===== src/rtl/ram_bridge_pkg.sv =====
// ram_bridge shared types and defaults.
// 64-bit CPU bus to 32-bit synchronous SRAM bridge.
package ram_bridge_pkg;

  localparam int MEM_AW_DEF = 16;

  typedef enum logic [2:0] {
    IDLE,
    RD_LO,
    RD_HI,
    RD_CAP,
    WR_LO,
    WR_HI,
    DONE,
    HOLD
  } state_e;

endpackage


===== src/rtl/ram_bridge_if.sv =====
// ram_bridge bus bundle: CPU strobes on one side, SRAM port on the other.
// slave is the bridge view, master is the CPU/SRAM environment view.
import ram_bridge_pkg::*;

interface ram_bridge_if #(
  parameter int MEM_AW = MEM_AW_DEF
);
  logic              ram_cs;
  logic              ram_we;
  logic              ram_oe;
  logic [63:0]       bus_addr;
  logic [63:0]       bus_wdata;
  logic [63:0]       bus_rdata;
  logic              bus_ready;
  logic              bus_err;
  logic              mem_en;
  logic              mem_we;
  logic [MEM_AW-1:0] mem_addr;
  logic [31:0]       mem_wdata;
  logic [31:0]       mem_rdata;

  modport slave (
    input  ram_cs, ram_we, ram_oe,
    input  bus_addr, bus_wdata,
    output bus_rdata, bus_ready, bus_err,
    output mem_en, mem_we,
    output mem_addr, mem_wdata,
    input  mem_rdata
  );

  modport master (
    output ram_cs, ram_we, ram_oe,
    output bus_addr, bus_wdata,
    input  bus_rdata, bus_ready, bus_err,
    input  mem_en, mem_we,
    input  mem_addr, mem_wdata,
    output mem_rdata
  );
endinterface


===== src/rtl/ram_bridge.sv =====
// Splits each 64-bit CPU access into two 32-bit SRAM beats.
// Strobes held after completion park the FSM in HOLD until ram_cs drops.
import ram_bridge_pkg::*;

module ram_bridge #(
  parameter int MEM_AW = MEM_AW_DEF
) (
  input  logic        clk,
  input  logic        reset,
  ram_bridge_if.slave bus
);

  localparam int IW = MEM_AW - 1;

  state_e        state;
  state_e        state_nx;
  logic [IW-1:0] idx_q;
  logic [63:0]   wdata_q;
  logic [31:0]   lo_q;
  logic          err_q;
  logic          err_nx;
  logic          req;
  logic          bad;
  logic          en;
  logic          we;
  logic          hi;

  always_comb begin
    req = bus.ram_cs & (bus.ram_we ^ bus.ram_oe);
    bad = bus.ram_cs & bus.ram_we & bus.ram_oe;
    if (req) begin
      bad = (|bus.bus_addr[2:0]) |
            (|bus.bus_addr[63:MEM_AW+2]);
    end
  end

  always_comb begin
    state_nx = state;
    err_nx   = 1'b0;
    unique case (state)
      IDLE: begin
        if (bad) begin
          state_nx = HOLD;
          err_nx   = 1'b1;
        end else if (req) begin
          state_nx = bus.ram_we ? WR_LO : RD_LO;
        end
      end
      RD_LO:   state_nx = RD_HI;
      RD_HI:   state_nx = RD_CAP;
      RD_CAP:  state_nx = DONE;
      WR_LO:   state_nx = WR_HI;
      WR_HI:   state_nx = DONE;
      DONE:    state_nx = HOLD;
      HOLD: begin
        if (!bus.ram_cs) state_nx = IDLE;
      end
      default: state_nx = IDLE;
    endcase
  end

  always_ff @(posedge clk or negedge reset) begin
    if (!reset) begin
      state         <= IDLE;
      err_q         <= 1'b0;
      idx_q         <= '0;
      wdata_q       <= '0;
      lo_q          <= '0;
      bus.bus_rdata <= '0;
    end else begin
      state <= state_nx;
      err_q <= err_nx;
      if (state == IDLE && req && !bad) begin
        idx_q   <= bus.bus_addr[MEM_AW+1:3];
        wdata_q <= bus.bus_wdata;
      end
      if (state == RD_HI) lo_q <= bus.mem_rdata;
      // high word arrives one cycle after the RD_HI beat
      if (state == RD_CAP) begin
        bus.bus_rdata <= {bus.mem_rdata, lo_q};
      end
    end
  end

  always_comb begin
    en = (state == RD_LO) | (state == RD_HI) |
         (state == WR_LO) | (state == WR_HI);
    we = (state == WR_LO) | (state == WR_HI);
    hi = (state == RD_HI) | (state == WR_HI);
  end

  assign bus.bus_ready = (state == DONE);
  assign bus.bus_err   = err_q;
  assign bus.mem_en    = en;
  assign bus.mem_we    = we;
  assign bus.mem_addr  = en ? {idx_q, hi} : '0;
  assign bus.mem_wdata = !we ? '0 :
                         hi  ? wdata_q[63:32] :
                               wdata_q[31:0];

endmodule


===== src/flat_wrapper.sv =====
// flat-port wrapper written by rule: the top's interface ports become plain ports
module ram_bridge_flat 
#(
  parameter int MEM_AW = MEM_AW_DEF
)
  (clk, reset, bus_ram_cs, bus_ram_we, bus_ram_oe, bus_bus_addr, bus_bus_wdata, bus_bus_rdata, bus_bus_ready, bus_bus_err, bus_mem_en, bus_mem_we, bus_mem_addr, bus_mem_wdata, bus_mem_rdata);
  ram_bridge_if #(.MEM_AW(MEM_AW)) bus_i ();
  input  logic clk;
  input  logic reset;
  input wire logic [$bits(bus_i.ram_cs)-1:0] bus_ram_cs;
  input wire logic [$bits(bus_i.ram_we)-1:0] bus_ram_we;
  input wire logic [$bits(bus_i.ram_oe)-1:0] bus_ram_oe;
  input wire logic [$bits(bus_i.bus_addr)-1:0] bus_bus_addr;
  input wire logic [$bits(bus_i.bus_wdata)-1:0] bus_bus_wdata;
  output wire logic [$bits(bus_i.bus_rdata)-1:0] bus_bus_rdata;
  output wire logic [$bits(bus_i.bus_ready)-1:0] bus_bus_ready;
  output wire logic [$bits(bus_i.bus_err)-1:0] bus_bus_err;
  output wire logic [$bits(bus_i.mem_en)-1:0] bus_mem_en;
  output wire logic [$bits(bus_i.mem_we)-1:0] bus_mem_we;
  output wire logic [$bits(bus_i.mem_addr)-1:0] bus_mem_addr;
  output wire logic [$bits(bus_i.mem_wdata)-1:0] bus_mem_wdata;
  input wire logic [$bits(bus_i.mem_rdata)-1:0] bus_mem_rdata;
  assign bus_i.ram_cs = bus_ram_cs;
  assign bus_i.ram_we = bus_ram_we;
  assign bus_i.ram_oe = bus_ram_oe;
  assign bus_i.bus_addr = bus_bus_addr;
  assign bus_i.bus_wdata = bus_bus_wdata;
  assign bus_bus_rdata = bus_i.bus_rdata;
  assign bus_bus_ready = bus_i.bus_ready;
  assign bus_bus_err = bus_i.bus_err;
  assign bus_mem_en = bus_i.mem_en;
  assign bus_mem_we = bus_i.mem_we;
  assign bus_mem_addr = bus_i.mem_addr;
  assign bus_mem_wdata = bus_i.mem_wdata;
  assign bus_i.mem_rdata = bus_mem_rdata;
  ram_bridge #(.MEM_AW(MEM_AW)) u_core (.clk(clk), .reset(reset), .bus(bus_i));
endmodule

===== config.mk =====
export PLATFORM = asap7
export DESIGN_NAME = ram_bridge_flat
export DESIGN_NICKNAME = d
export VERILOG_FILES = /design/src/rtl/ram_bridge_pkg.sv /design/src/rtl/ram_bridge_if.sv /design/src/rtl/ram_bridge.sv /design/src/flat_wrapper.sv
export SDC_FILE = /design/constraint.sdc
export NUM_CORES = 1
export LEC_CHECK = 0
export ABC_AREA = 1
export CORE_UTILIZATION = 40
export CORNER = BC
export CTS_CLUSTER_SIZE = 20
export DETAILED_ROUTE_END_ITERATION = 8
export DONT_BUFFER_PORTS = 1
export PLACE_DENSITY = 0.66
export SLEW_MARGIN = 25
export SYNTH_ARGS = -nofsm -noshare
export SYNTH_HDL_FRONTEND = slang
export SYNTH_SLANG_ARGS = --single-unit

===== constraint.sdc =====
# times in ps, capacitances in fF
create_clock -name clk -period 650 [get_ports clk]
set_clock_uncertainty 10 [all_clocks]
set_input_delay 65 -clock clk [delete_from_list [all_inputs] [get_ports clk]]
set_output_delay 65 -clock clk [all_outputs]
set_load 0.5 [all_outputs]

==> results of run 1 <==
==> critical path, cell delays in order, from the launching register on <==
cell and delay [ps]:
DFFASRHQNx1_ASAP7_75t_R 53, INVx1_ASAP7_75t_R 21, NOR2x1_ASAP7_75t_R 69, AO21x1_ASAP7_75t_R 94, BUFx3_ASAP7_75t_R 44, NAND2x1_ASAP7_75t_R 9, OA211x2_ASAP7_75t_R 27
==> cells by family after synthesis <==
logic type	count (synthesis)	synth area share [%]
flip-flops	179	48.2
AND/OR/NAND/NOR	368	27.1
other	1	0.0311
AO/OA/AOI/OAI	219	16.1
buffers and inverters	225	8.62
==> flip-flops by register name (all words and copies together), names as in the netlist <==
| signal | count |
|---|---|
| u_core.bus.bus_err | 1 |
| u_core.bus.bus_rdata | 64 |
| u_core.idx_q | 15 |
| u_core.lo_q | 32 |
| u_core.state | 3 |
| u_core.wdata_q | 64 |
==> synth_stat cells, drive strengths merged <==
master	n
AND3	38
NAND3	80
BUF	69
OR2	1
OA21	2
NAND2	127
NOR2	99
AO21	99
AOI21	4
DFFASRHQN	179
AND2	20
NOR3	1
INV	156
TIEHI	1
OR3	2
OAI21	82
OA211	32
==> report_power, final <==
group	internal, mW	total, mW	switching [mW]
registers	0.619	0.706	0.0869
logic	0.320	0.770	0.450
clock network	0.165	0.351	0.186
total	1.10	1.83	0.723
==> path summary, 6_finish.rpt <==
path	endpoint	cells past startpoint
worst max-delay path	bus_mem_wdata[18]	6
worst min register to register	u_core.idx_q[14]$_DFFE_PN0P_	3
worst max register to register	u_core.wdata_q[3]$_DFFE_PN0P_	7
min in group asynchronous	u_core.bus.bus_rdata[21]$_DFFE_PN0P_	3
max in group asynchronous	u_core.idx_q[1]$_DFFE_PN0P_	4
worst min-delay path	u_core.wdata_q[4]$_DFFE_PN0P_	3
==> through the flow <==
| step | setup slack (ps) | hold WS, ps |
|---|---|---|
| after floorplan | 391 | 33.6 |
| after CTS | 181 | 0.000916 |
| final | 180 | 3.82 |
| after global routing | 161 | 0.0268 |
| after detailed placement | 252 | 34.8 |
| after global placement | 261 | 34.5 |
==> routing by layer <==
layer,global-route usage [%],vias to the layer above,wire (um)
M1,-,3535,-
M2,18.3,5277,1070
M3,17.0,651,1490
M4,4.19,179,354
M5,3.04,0,163
M6,0,0,0
M7,0,-,0
==> layout make-up <==
cell class | count | area [um2] | share of cell area, %
Timing Repair Buffer | 163 | 13.2 | 7.93
Inverter | 156 | 6.85 | 4.11
Tie cell | 179 | 7.83 | 4.69
Sequential cell | 179 | 67.9 | 40.7
Tap cell | 138 | 4.02 | 2.41
Multi-Input combinational cell | 587 | 61.0 | 36.6
Clock inverter | 15 | 2.67 | 1.60
Clock buffer | 17 | 3.37 | 2.02
==> out/summary.txt, run 1 <==
====================================================================================
Arrival time of data at the critical path endpoint ....................       395 ps
Data required time at the worst endpoint ..............................       575 ps
TritonCTS clock tree ..................................................        built
Total Power ...........................................................      1.83 mW
Fill cell total of the finished layout ................................         1643
#FFs+latches synth ....................................................          179
Chip height ...........................................................      20.8 um
FF-to-FF setup slack ..................................................       308 ps
Start point of the worst min-delay path ............................... bus_bus_wdata[4]
Post-layout net count .................................................         1448
Worst Hold Class ......................................................    in -> reg
Peak ir drop on the vdd network .......................................    0.00317 V
Clock sink total ......................................................          179
Transition at the pin with the smallest max-transition slack ..........       277 ps
Full die area .........................................................      431 um2
I/O pin cnt ...........................................................          281
Part of the cycle the worst path needs ................................        72.2%
Total setup violations reported at the end of the flow ................            0
Share of final-layout standard cells stronger than drive strength 1 ...        19.8%
Final cell count without fillers ......................................         1434
Maximum fanout along the worst path ...................................           34
Crit path from ........................................................ u_core.state[1]$_DFFE_PN0P_
Cell chosen for the clock root ........................................ BUFx4_ASAP7_75t_R
Run status ............................................................ finished, final reports clean
Top library cells by usage in the layout, fill and taps aside ......... DFFASRHQNx1_ASAP7_75t_R, TIEHIx1_ASAP7_75t_R, INVx1_ASAP7_75t_R, BUFx2_ASAP7_75t_R, NAND2x1_ASAP7_75t_R
Wire length per cell after detailed routing ...........................      2.15 um
Post-Route Utilization ................................................        47.9%
Buffers inserted during post-CTS setup optimization ...................            0
Grt ovf ...............................................................            0
Kind of start point of the critical path ..............................     register
Clock transition at the registers of the reported paths ...............        15 ps
Count of input and output buffers .....................................            0
Tightest slew margin relative to the limit ............................        13.5%
Cell total after placement ............................................         1249
Standard-cell rows ....................................................           69
# DRC .................................................................            0
Kind of end point of the critical path ................................   output pin
Achievable clock frequency ............................................     2.13 GHz
Post-route ant nets ...................................................            0
Cell count after synthesis ............................................          992
Placer congestion estimate ............................................        0.554
Number of global-route vias before repair .............................         9043
Count of warnings emitted by yosys ....................................            1
Setup repair after global routing missed its margin ...................        false
Type of the setup path with the least slack ...........................   reg -> out
Wire length reported by the detailed router ...........................      3080 um
Reg-to-reg startpoint ................................................. u_core.state[2]$_DFFE_PN0P_
Share of the synthesized area in the top cell type ....................        48.2%
Final Hold Viols ......................................................            0
Area growth from synthesis to layout ..................................        18.5%
Leakage power .........................................................      75.9 nW
Count of vias placed by the detailed router ...........................         9642
Global router's overall resource usage ................................        8.63%
Maximum Capacitance Violations ........................................            0
First-pass GRT wire length ............................................      4770 um
Number of levels in the clock H-tree ..................................            4
Pwr/cell area ......................................................... 11000 mW/mm2
Total negative slack ..................................................         0 ps
Antenna cells .........................................................            0
Floorplan Core Area ...................................................      348 um2
Number of buffers inserted for hold repair after clock tree synthesis .          124
Clock network latency to the later pin of the worst-skew pair .........        67 ps
TritonCTS buffer count ................................................           17
First-pass iteration count of the detailed router .....................            4
Maximum number of pins on one net before global-route repair ..........          180
Horizontal die dimension ..............................................      20.8 um
Hpwl dp ...............................................................      2080 um
Starting density of the core ..........................................        40.5%
Syn Area/Cell .........................................................    0.142 um2
Cell type with the highest aggregate area in the netlist .............. DFFASRHQNx1_ASAP7_75t_R
Final critical path time including I/O delays and setup ...............       470 ps
Final number of max-transition violations .............................            0
Clk buf depth .........................................................            2
Cell area after technology mapping ....................................      141 um2
Part of the Yosys area used for sequential elements ...................        48.2%
Initial DRC Count .....................................................          237
Via/cell ratio ........................................................         6.72
Ranking of synthesized cells by area .................................. DFFASRHQNx1_ASAP7_75t_R, NAND3x1_ASAP7_75t_R, NAND2x1_ASAP7_75t_R
Non-Filler Cell Area, Final ...........................................      167 um2
Area after DPL ........................................................      149 um2
Count of unique library cells instantiated by Yosys ...................           21
====================================================================================
Note: power is estimated with default switching activity, not from simulation.
==> run 2, diff against run 1 <==
--- a/config.mk
+++ b/config.mk
@@ -5,13 +5,13 @@
 export SDC_FILE = /design/constraint.sdc
 export NUM_CORES = 1
 export LEC_CHECK = 0
-export ABC_AREA = 1
+export ABC_AREA = 0
 export CORE_UTILIZATION = 40
 export CORNER = BC
 export CTS_CLUSTER_SIZE = 20
 export DETAILED_ROUTE_END_ITERATION = 8
 export DONT_BUFFER_PORTS = 1
-export PLACE_DENSITY = 0.66
+export PLACE_DENSITY = 0.68
 export SLEW_MARGIN = 25
 export SYNTH_ARGS = -nofsm -noshare
 export SYNTH_HDL_FRONTEND = slang
==> constraint.sdc (replaced) <==
# times in ps, capacitances in fF
create_clock -name clk -period 420 [get_ports clk]
set_clock_uncertainty 10 [all_clocks]
set_input_delay 42 -clock clk [delete_from_list [all_inputs] [get_ports clk]]
set_output_delay 42 -clock clk [all_outputs]
set_load 0.5 [all_outputs]
==> run 2 against run 1 <==
- largest cell class unchanged
- non-clock buffer count is 193 higher
- global-route usage grew 0.35 points
- first-iteration DRC count up 12%
- worst hold slack got worse by 1.6 ps
- critical path depth shrank 3
- sequential power up 84%
==> out/summary.txt, run 2 <==
====================================================================================
Run status ............................................................ finished, final reports clean
Clock sink total ......................................................          179   unchanged
Non-Filler Cell Area, Final ...........................................      164 um2   -2.0%
Count of vias placed by the detailed router ...........................         9927   +3.0%
Achievable clock frequency ............................................     3.12 GHz
Via/cell ratio ........................................................         6.61   -1.6%
Post-Route Utilization ................................................        52.9%   +5.0 points
Most common cell after layout, fill and taps aside .................... BUFx2_ASAP7_75t_R
TritonCTS clock tree ..................................................        built
I/O pin cnt ...........................................................          281   unchanged
Total negative slack ..................................................         0 ps   unchanged
Final Hold Viols ......................................................            0   unchanged
Area growth from synthesis to layout ..................................        31.1%
Count of input and output buffers .....................................            0   unchanged
Global router's overall resource usage ................................        8.98%   +0.35 points
Clock transition at the registers of the reported paths ...............        15 ps   about the same
Standard-cell rows ....................................................           65   -5.8%
Initial DRC Count .....................................................          266   +12%
Type of the setup path with the least slack ...........................   reg -> out
Floorplan Core Area ...................................................      309 um2   -11%
Number of levels in the clock H-tree ..................................            4   unchanged
Fill cell total of the finished layout ................................         1460   -11%
Global-route track usage on M2 ........................................        19.8%   +1.5 points
Full die area .........................................................      386 um2   -10%
Count of warnings emitted by yosys ....................................            1   unchanged
Global Route M3 Usage .................................................        17.5%   +0.50 points
Kind of start point of the critical path ..............................     register
Grt ovf ...............................................................            0   unchanged
Cell chosen for the clock root ........................................ BUFx4_ASAP7_75t_R
Global-route layer with the greatest usage ............................           M2
WHS Path Cells ........................................................            4   +1
Antenna cells .........................................................            0   unchanged
Cell type with the highest aggregate area in the netlist .............. DFFASRHQNx1_ASAP7_75t_R
Commonest cells in the synthesized netlist ............................ DFFASRHQNx1_ASAP7_75t_R, INVx1_ASAP7_75t_R, AO21x1_ASAP7_75t_R, OA21x2_ASAP7_75t_R, AND3x1_ASAP7_75t_R
Footprint of the flip-flops and latches ...............................     67.9 um2   unchanged
Final critical path time including I/O delays and setup ...............       321 ps
Share of the synthesized area in the top cell type ....................        54.4%   +6.2 points
Final Hold Slack ......................................................      2.23 ps   -1.59 ps
Biggest regs .......................................................... u_core.bus.bus_rdata: 64 flops, u_core.wdata_q: 64 flops, u_core.lo_q: 32 flops
Ranking of synthesized cells by area .................................. DFFASRHQNx1_ASAP7_75t_R, AO21x1_ASAP7_75t_R, OA21x2_ASAP7_75t_R
Chip height ...........................................................      19.7 um   -5.3%
Wire length per cell after detailed routing ...........................      2.05 um   -4.4%
Worst path cell trace ................................................. BUFx3, NAND2x1, OA211x2
Asr flop ratio synth ..................................................         100%   unchanged
Top library cells by usage in the layout, fill and taps aside ......... BUFx2_ASAP7_75t_R, DFFASRHQNx1_ASAP7_75t_R, TIEHIx1_ASAP7_75t_R, INVx1_ASAP7_75t_R, AO21x1_ASAP7_75t_R
Starting density of the core ..........................................        40.4%   -0.081 points
Number of buffers inserted for hold repair after clock tree synthesis .          232   +87%
Transition at the pin with the smallest max-transition slack ..........       232 ps   -44.3 ps
Total setup violations reported at the end of the flow ................            0   unchanged
First-pass iteration count of the detailed router .....................            4   unchanged
Final number of max-transition violations .............................            0   unchanged
#FFs+latches synth ....................................................          179   unchanged
Tightest slew margin relative to the limit ............................        27.4%   +14 points
Cell count after synthesis ............................................          873   -12%
Cell area after technology mapping ....................................      125 um2   -11%
Clk buf depth .........................................................            2   unchanged
Multi-input gate area .................................................     45.5 um2   -25%
Maximum Capacitance Violations ........................................            0   unchanged
Pwr/cell area ......................................................... 20400 mW/mm2   +87%
Number of global-route vias before repair .............................         8731   -3.5%
Kind of end point of the critical path ................................   output pin
Arrival time of data at the critical path endpoint ....................       269 ps   -126 ps
Count of unique library cells instantiated by Yosys ...................           23   +9.5%
Peak ir drop on the vdd network .......................................    0.00877 V   +180%
Hpwl dp ...............................................................      1820 um   -12%
First-pass GRT wire length ............................................      4470 um   -6.3%
Leakage power .........................................................      74.8 nW   -1.4%
Part of the Yosys area used for sequential elements ...................        54.4%   +6.2 points
Area after DPL ........................................................      132 um2   -11%
Worst Hold Class ......................................................    in -> reg
Buffers inserted during post-CTS setup optimization ...................            0   unchanged
Maximum number of pins on one net before global-route repair ..........          180   unchanged
Maximum fanout along the worst path ...................................           69   +100%
Post-layout net count .................................................         1525   +5.3%
Setup repair after global routing missed its margin ...................        false
Share of final-layout standard cells stronger than drive strength 1 ...        37.5%   +18 points
FF-to-FF path depth ...................................................            6   -1
Most frequently used cell type in the post-synthesis netlist .......... DFFASRHQNx1_ASAP7_75t_R
Data required time at the worst endpoint ..............................       368 ps   -207 ps
Placer congestion estimate ............................................        0.556   +0.45%
TritonCTS buffer count ................................................           17   unchanged
Critical Path Slowest Stage Cell ...................................... DFFASRHQNx1_ASAP7_75t_R
Horizontal die dimension ..............................................      19.7 um   -5.3%
Clock network latency to the later pin of the worst-skew pair .........        64 ps   -3 ps
M4 Track Usage GR .....................................................        4.60%   +0.41 points
Part of the cycle the worst path needs ................................        76.3%
# DRC .................................................................            0   unchanged
Primary flip-flop cell chosen by synthesis mapping .................... DFFASRHQNx1_ASAP7_75t_R
Wire length reported by the detailed router ...........................      3080 um   about the same
Total Power ...........................................................      3.34 mW   +83%
Post-route ant nets ...................................................            0   unchanged
Syn Area/Cell .........................................................    0.143 um2   +0.65%
Stage delay of the slowest cell on the critical path ..................        60 ps   -33 ps
====================================================================================
-- run 2: kinds of logic (layout without fill, tap and decap cells) --
family | after synthesis | count (layout) | synth area share [%]
xor+xnor | 3 | 3 | 0.386
other cells | 1 | 179 | 0.0351
buf+inv | 217 | 537 | 9.20
compound gates | 295 | 295 | 23.2
simple gates | 178 | 178 | 12.8
flops | 179 | 179 | 54.4
-- run 2: layer usage --
layer  vias up  wire (um)
M7           -          0
M6           0          0
M5           0        135
M4         165        428
M3         787       1480
M2        5332       1030
M1        3643          -
-- run 2: layout make-up --
class,count,share of cell area [%]
clock buffers,17,2.06
multi-input cells,476,27.8
flip-flops and latches,179,41.5
clock inverters,13,1.27
tie cells,179,4.79
repair buffers,356,16.2
well taps,130,2.32
inverters,151,4.04
-- run 2: final timing paths --
check                                                     start                                   end  slack (ps)
hold / removal                                 bus_mem_rdata[4]  u_core.bus.bus_rdata[36]$_DFFE_PN0P_           2
min in group asynchronous                                 reset  u_core.bus.bus_rdata[14]$_DFFE_PN0P_          14
max in group asynchronous                                 reset        u_core.wdata_q[20]$_DFFE_PN0P_         260
setup reg to reg                    u_core.state[1]$_DFFE_PN0P_        u_core.wdata_q[48]$_DFFE_PN0P_         116
hold reg to reg            u_core.bus.bus_rdata[22]$_DFFE_PN0P_  u_core.bus.bus_rdata[22]$_DFFE_PN0P_          30
setup / recovery                    u_core.state[0]$_DFFE_PN0P_                      bus_mem_wdata[5]          99
-- run 2: power breakdown --
part / total [mW] / internal [mW] / leakage [nW] / switching (mW)
registers: 1.30 / 1.09 / 20.4 / 0.202
clock network: 0.513 / 0.247 / 4.15 / 0.266
logic: 1.53 / 0.834 / 50.3 / 0.700
-- run 2: metrics by stage --
stage,instances,setup slack (ps)
2_1_floorplan,1051,178
6_report,1501,99.5
5_1_grt,1501,94.1
3_3_place_gp,1124,125
4_1_cts,1386,102
3_5_place_dp,1124,126
-- run 2: worst max-delay path, delay by kind of cell, from the launching register on --
family | cells | cell delay, ps
flip-flops | 1 | 60
buffers and inverters | 1 | 46
AND/OR/NAND/NOR | 1 | 35
AO/OA/AOI/OAI | 1 | 23
==> run 3, diff against run 2 <==
--- a/config.mk
+++ b/config.mk
@@ -11,7 +11,7 @@
 export CTS_CLUSTER_SIZE = 20
 export DETAILED_ROUTE_END_ITERATION = 8
 export DONT_BUFFER_PORTS = 1
-export PLACE_DENSITY = 0.68
+export PLACE_DENSITY = 0.66
 export SLEW_MARGIN = 25
 export SYNTH_ARGS = -nofsm -noshare
 export SYNTH_HDL_FRONTEND = slang
==> constraint.sdc (replaced) <==
# times in ps, capacitances in fF
create_clock -name clk -period 310 [get_ports clk]
set_clock_uncertainty 10 [all_clocks]
set_input_delay 31 -clock clk [delete_from_list [all_inputs] [get_ports clk]]
set_output_delay 31 -clock clk [all_outputs]
set_load 0.5 [all_outputs]
==> run 3 against run 2 <==
- sequential cell count stayed put
- global-route usage is 0.17 points lower
- worst setup slack worse by 98 ps
- first-iteration DRC count is 1.9% higher
- largest power group unchanged
- wire length is 2.6% higher
- worst hold slack better by 0.54 ps
==> out/summary.txt, run 3 (same netlist as run 2, synthesis figures left out) <==
====================================================================================
Dpl ws ................................................................      60.1 ps   -66.0 ps
Fraction of power consumed by the clock network .......................        16.3%   +1.0 points
Final Hold Viols ......................................................            0   unchanged
Starting density of the core ..........................................        40.4%   unchanged
First-pass GRT wire length ............................................      4460 um   -0.25%
Standard-cell rows ....................................................           65   unchanged
Tightest slew margin relative to the limit ............................        40.0%   +13 points
Horizontal die dimension ..............................................      19.7 um   unchanged
Full die area .........................................................      386 um2   unchanged
Count of input and output buffers .....................................            0   unchanged
Achievable clock frequency ............................................     3.24 GHz
Floorplan Core Area ...................................................      309 um2   unchanged
Post-route ant nets ...................................................            0   unchanged
Stage delay of the slowest cell on the critical path ..................        62 ps   +2 ps
Run status ............................................................ finished, final reports clean
Top library cells by usage in the layout, fill and taps aside ......... BUFx2_ASAP7_75t_R, DFFASRHQNx1_ASAP7_75t_R, TIEHIx1_ASAP7_75t_R, INVx1_ASAP7_75t_R, AO21x1_ASAP7_75t_R
Worst Hold Class ......................................................    in -> reg
Final critical path time including I/O delays and setup ...............       309 ps
TritonCTS buffer count ................................................           17   unchanged
Share of final-layout standard cells stronger than drive strength 1 ...        43.4%   +5.9 points
Crit path from ........................................................ u_core.state[0]$_DFFE_PN0P_
Clock network latency to the later pin of the worst-skew pair .........        64 ps   about the same
Antenna cells .........................................................            0   unchanged
Buffers inserted during post-CTS setup optimization ...................            0   unchanged
Clock transition at the registers of the reported paths ...............        16 ps   about the same
Placer congestion estimate ............................................        0.561   +0.88%
Hpwl dp ...............................................................      1800 um   -0.99%
Pwr/cell area ......................................................... 26600 mW/mm2   +30%
Clk buf depth .........................................................            2   unchanged
Fill cell total of the finished layout ................................         1402   -4.0%
Switching Share .......................................................        35.1%   +0.15 points
Final cell count without fillers ......................................         1644   +9.5%
Cell chosen for the clock root ........................................ BUFx4_ASAP7_75t_R
# DRC .................................................................            0   unchanged
Number of levels in the clock H-tree ..................................            4   unchanged
Start point of the worst min-delay path ............................... bus_mem_rdata[23]
Biggest regs .......................................................... u_core.bus.bus_rdata: 64 flops, u_core.wdata_q: 64 flops, u_core.lo_q: 32 flops
Number of global-route vias before repair .............................         8777   +0.53%
First-pass iteration count of the detailed router .....................            4   unchanged
Maximum Capacitance Violations ........................................            0   unchanged
Data required time at the worst endpoint ..............................       269 ps   -99 ps
Wire length per cell after detailed routing ...........................      1.92 um   -6.4%
Kind of end point of the critical path ................................   output pin
Int Power .............................................................      3.04 mW   +40%
Post-Route Utilization ................................................        57.0%   +4.1 points
I/O pin cnt ...........................................................          281   unchanged
Part of the cycle the worst path needs ................................        99.6%
Worst path cell trace ................................................. BUFx6f, NAND2x1, OA211x2
Chip height ...........................................................      19.7 um   unchanged
TritonCTS clock tree ..................................................        built
Area growth from synthesis to layout ..................................        41.2%
Count of vias placed by the detailed router ...........................        10600   +7.1%
Peak ir drop on the vdd network .......................................     0.0102 V   +16%
Final number of max-transition violations .............................            0   unchanged
Via/cell ratio ........................................................         6.47   -2.2%
Sequential share of power .............................................        37.4%   -1.4 points
Clock sink total ......................................................          179   unchanged
Grt ovf ...............................................................            0   unchanged
Transition at the pin with the smallest max-transition slack ..........       192 ps   -40.4 ps
Portion of total power attributed to combinational logic ..............        46.3%   +0.4 points
Initial DRC Count .....................................................          271   +1.9%
Cell total after placement ............................................         1130   +0.53%
Arrival time of data at the critical path endpoint ....................       268 ps   about the same
Worst setup slack after layout ........................................      1.39 ps   -98.1 ps
Kind of start point of the critical path ..............................     register
Setup repair after global routing missed its margin ...................        false
Final Hold Slack ......................................................      2.77 ps   +0.538 ps
Switching component of the power ......................................      1.64 mW   +41%
Leakage power .........................................................      83.4 nW   +11%
Most common cell after layout, fill and taps aside .................... BUFx2_ASAP7_75t_R
Number of buffers inserted for hold repair after clock tree synthesis .          234   +0.86%
Maximum number of pins on one net before global-route repair ..........          173   -3.9%
Wire length reported by the detailed router ...........................      3160 um   +2.6%
Reg-to-reg startpoint ................................................. u_core.state[0]$_DFFE_PN0P_
Type of the setup path with the least slack ...........................   reg -> out
Total setup violations reported at the end of the flow ................            0   unchanged
Maximum fanout along the worst path ...................................           69   unchanged
Total negative slack ..................................................         0 ps   unchanged
Critical Path Slowest Stage Cell ...................................... DFFASRHQNx1_ASAP7_75t_R
Global router's overall resource usage ................................        8.81%   -0.17 points
Post-layout net count .................................................         1666   +9.2%
====================================================================================
[run 3: cell types whose count changed in the layout (fill, tap and decap cells not counted), sizes merged]
cell     before  now
BUF         373  515
CKINVDC       4    8
INV         160  157
[run 3: power by group through the flow]
stage	logic, mW	registers [mW]	clock network [mW]
after CTS	2.02	1.75	0.772
after floorplan	1.54	1.73	0
final	2.17	1.75	0.763
after global placement	1.63	1.76	0
after global routing	2.26	1.77	0.801
after detailed placement	1.65	1.76	0
[run 3: cell type report]
class | count | area (um2) | share of cell area (%)
clock buffers | 18 | 3.60 | 2.04
flip-flops and latches | 179 | 67.9 | 38.5
repair buffers | 497 | 37.6 | 21.4
tie cells | 179 | 7.83 | 4.45
well taps | 130 | 3.79 | 2.15
inverters | 151 | 6.60 | 3.75
multi-input cells | 476 | 45.5 | 25.8
clock inverters | 14 | 3.31 | 1.88
[run 3: stage by stage]
stage               instance area (um2)  total power [mW]
floorplan                           133              3.26
global placement                    133              3.39
detailed placement                  133              3.41
CTS                                 158              4.53
global route                        176              4.83
finish                              176              4.68
[run 3: worst paths after layout]
kind / slack [ps] / end / cells past startpoint
max in group asynchronous: 188 / u_core.wdata_q[0]$_DFFE_PN0P_ / 7
hold reg to reg: 29 / u_core.bus.bus_rdata[25]$_DFFE_PN0P_ / 1
hold / removal: 3 / u_core.bus.bus_rdata[55]$_DFFE_PN0P_ / 5
min in group asynchronous: 14 / u_core.bus.bus_rdata[41]$_DFFE_PN0P_ / 6
setup reg to reg: 50 / u_core.wdata_q[49]$_DFFE_PN0P_ / 6
setup / recovery: 1 / bus_mem_wdata[18] / 3
[run 3: layer usage]
metal,track usage (%),up-vias,wire length (um)
M1,-,3927,-
M2,20.4,5662,1060
M3,16.4,867,1530
M4,4.33,171,440
M5,2.55,2,133
M6,0,0,3
M7,0,-,0
[run 3: critical path, delay by kind of cell (launching register included)]
kind / cells / cell delay [ps]
flops: 1 / 62
simple gates: 1 / 34
buf+inv: 1 / 27
compound gates: 1 / 23
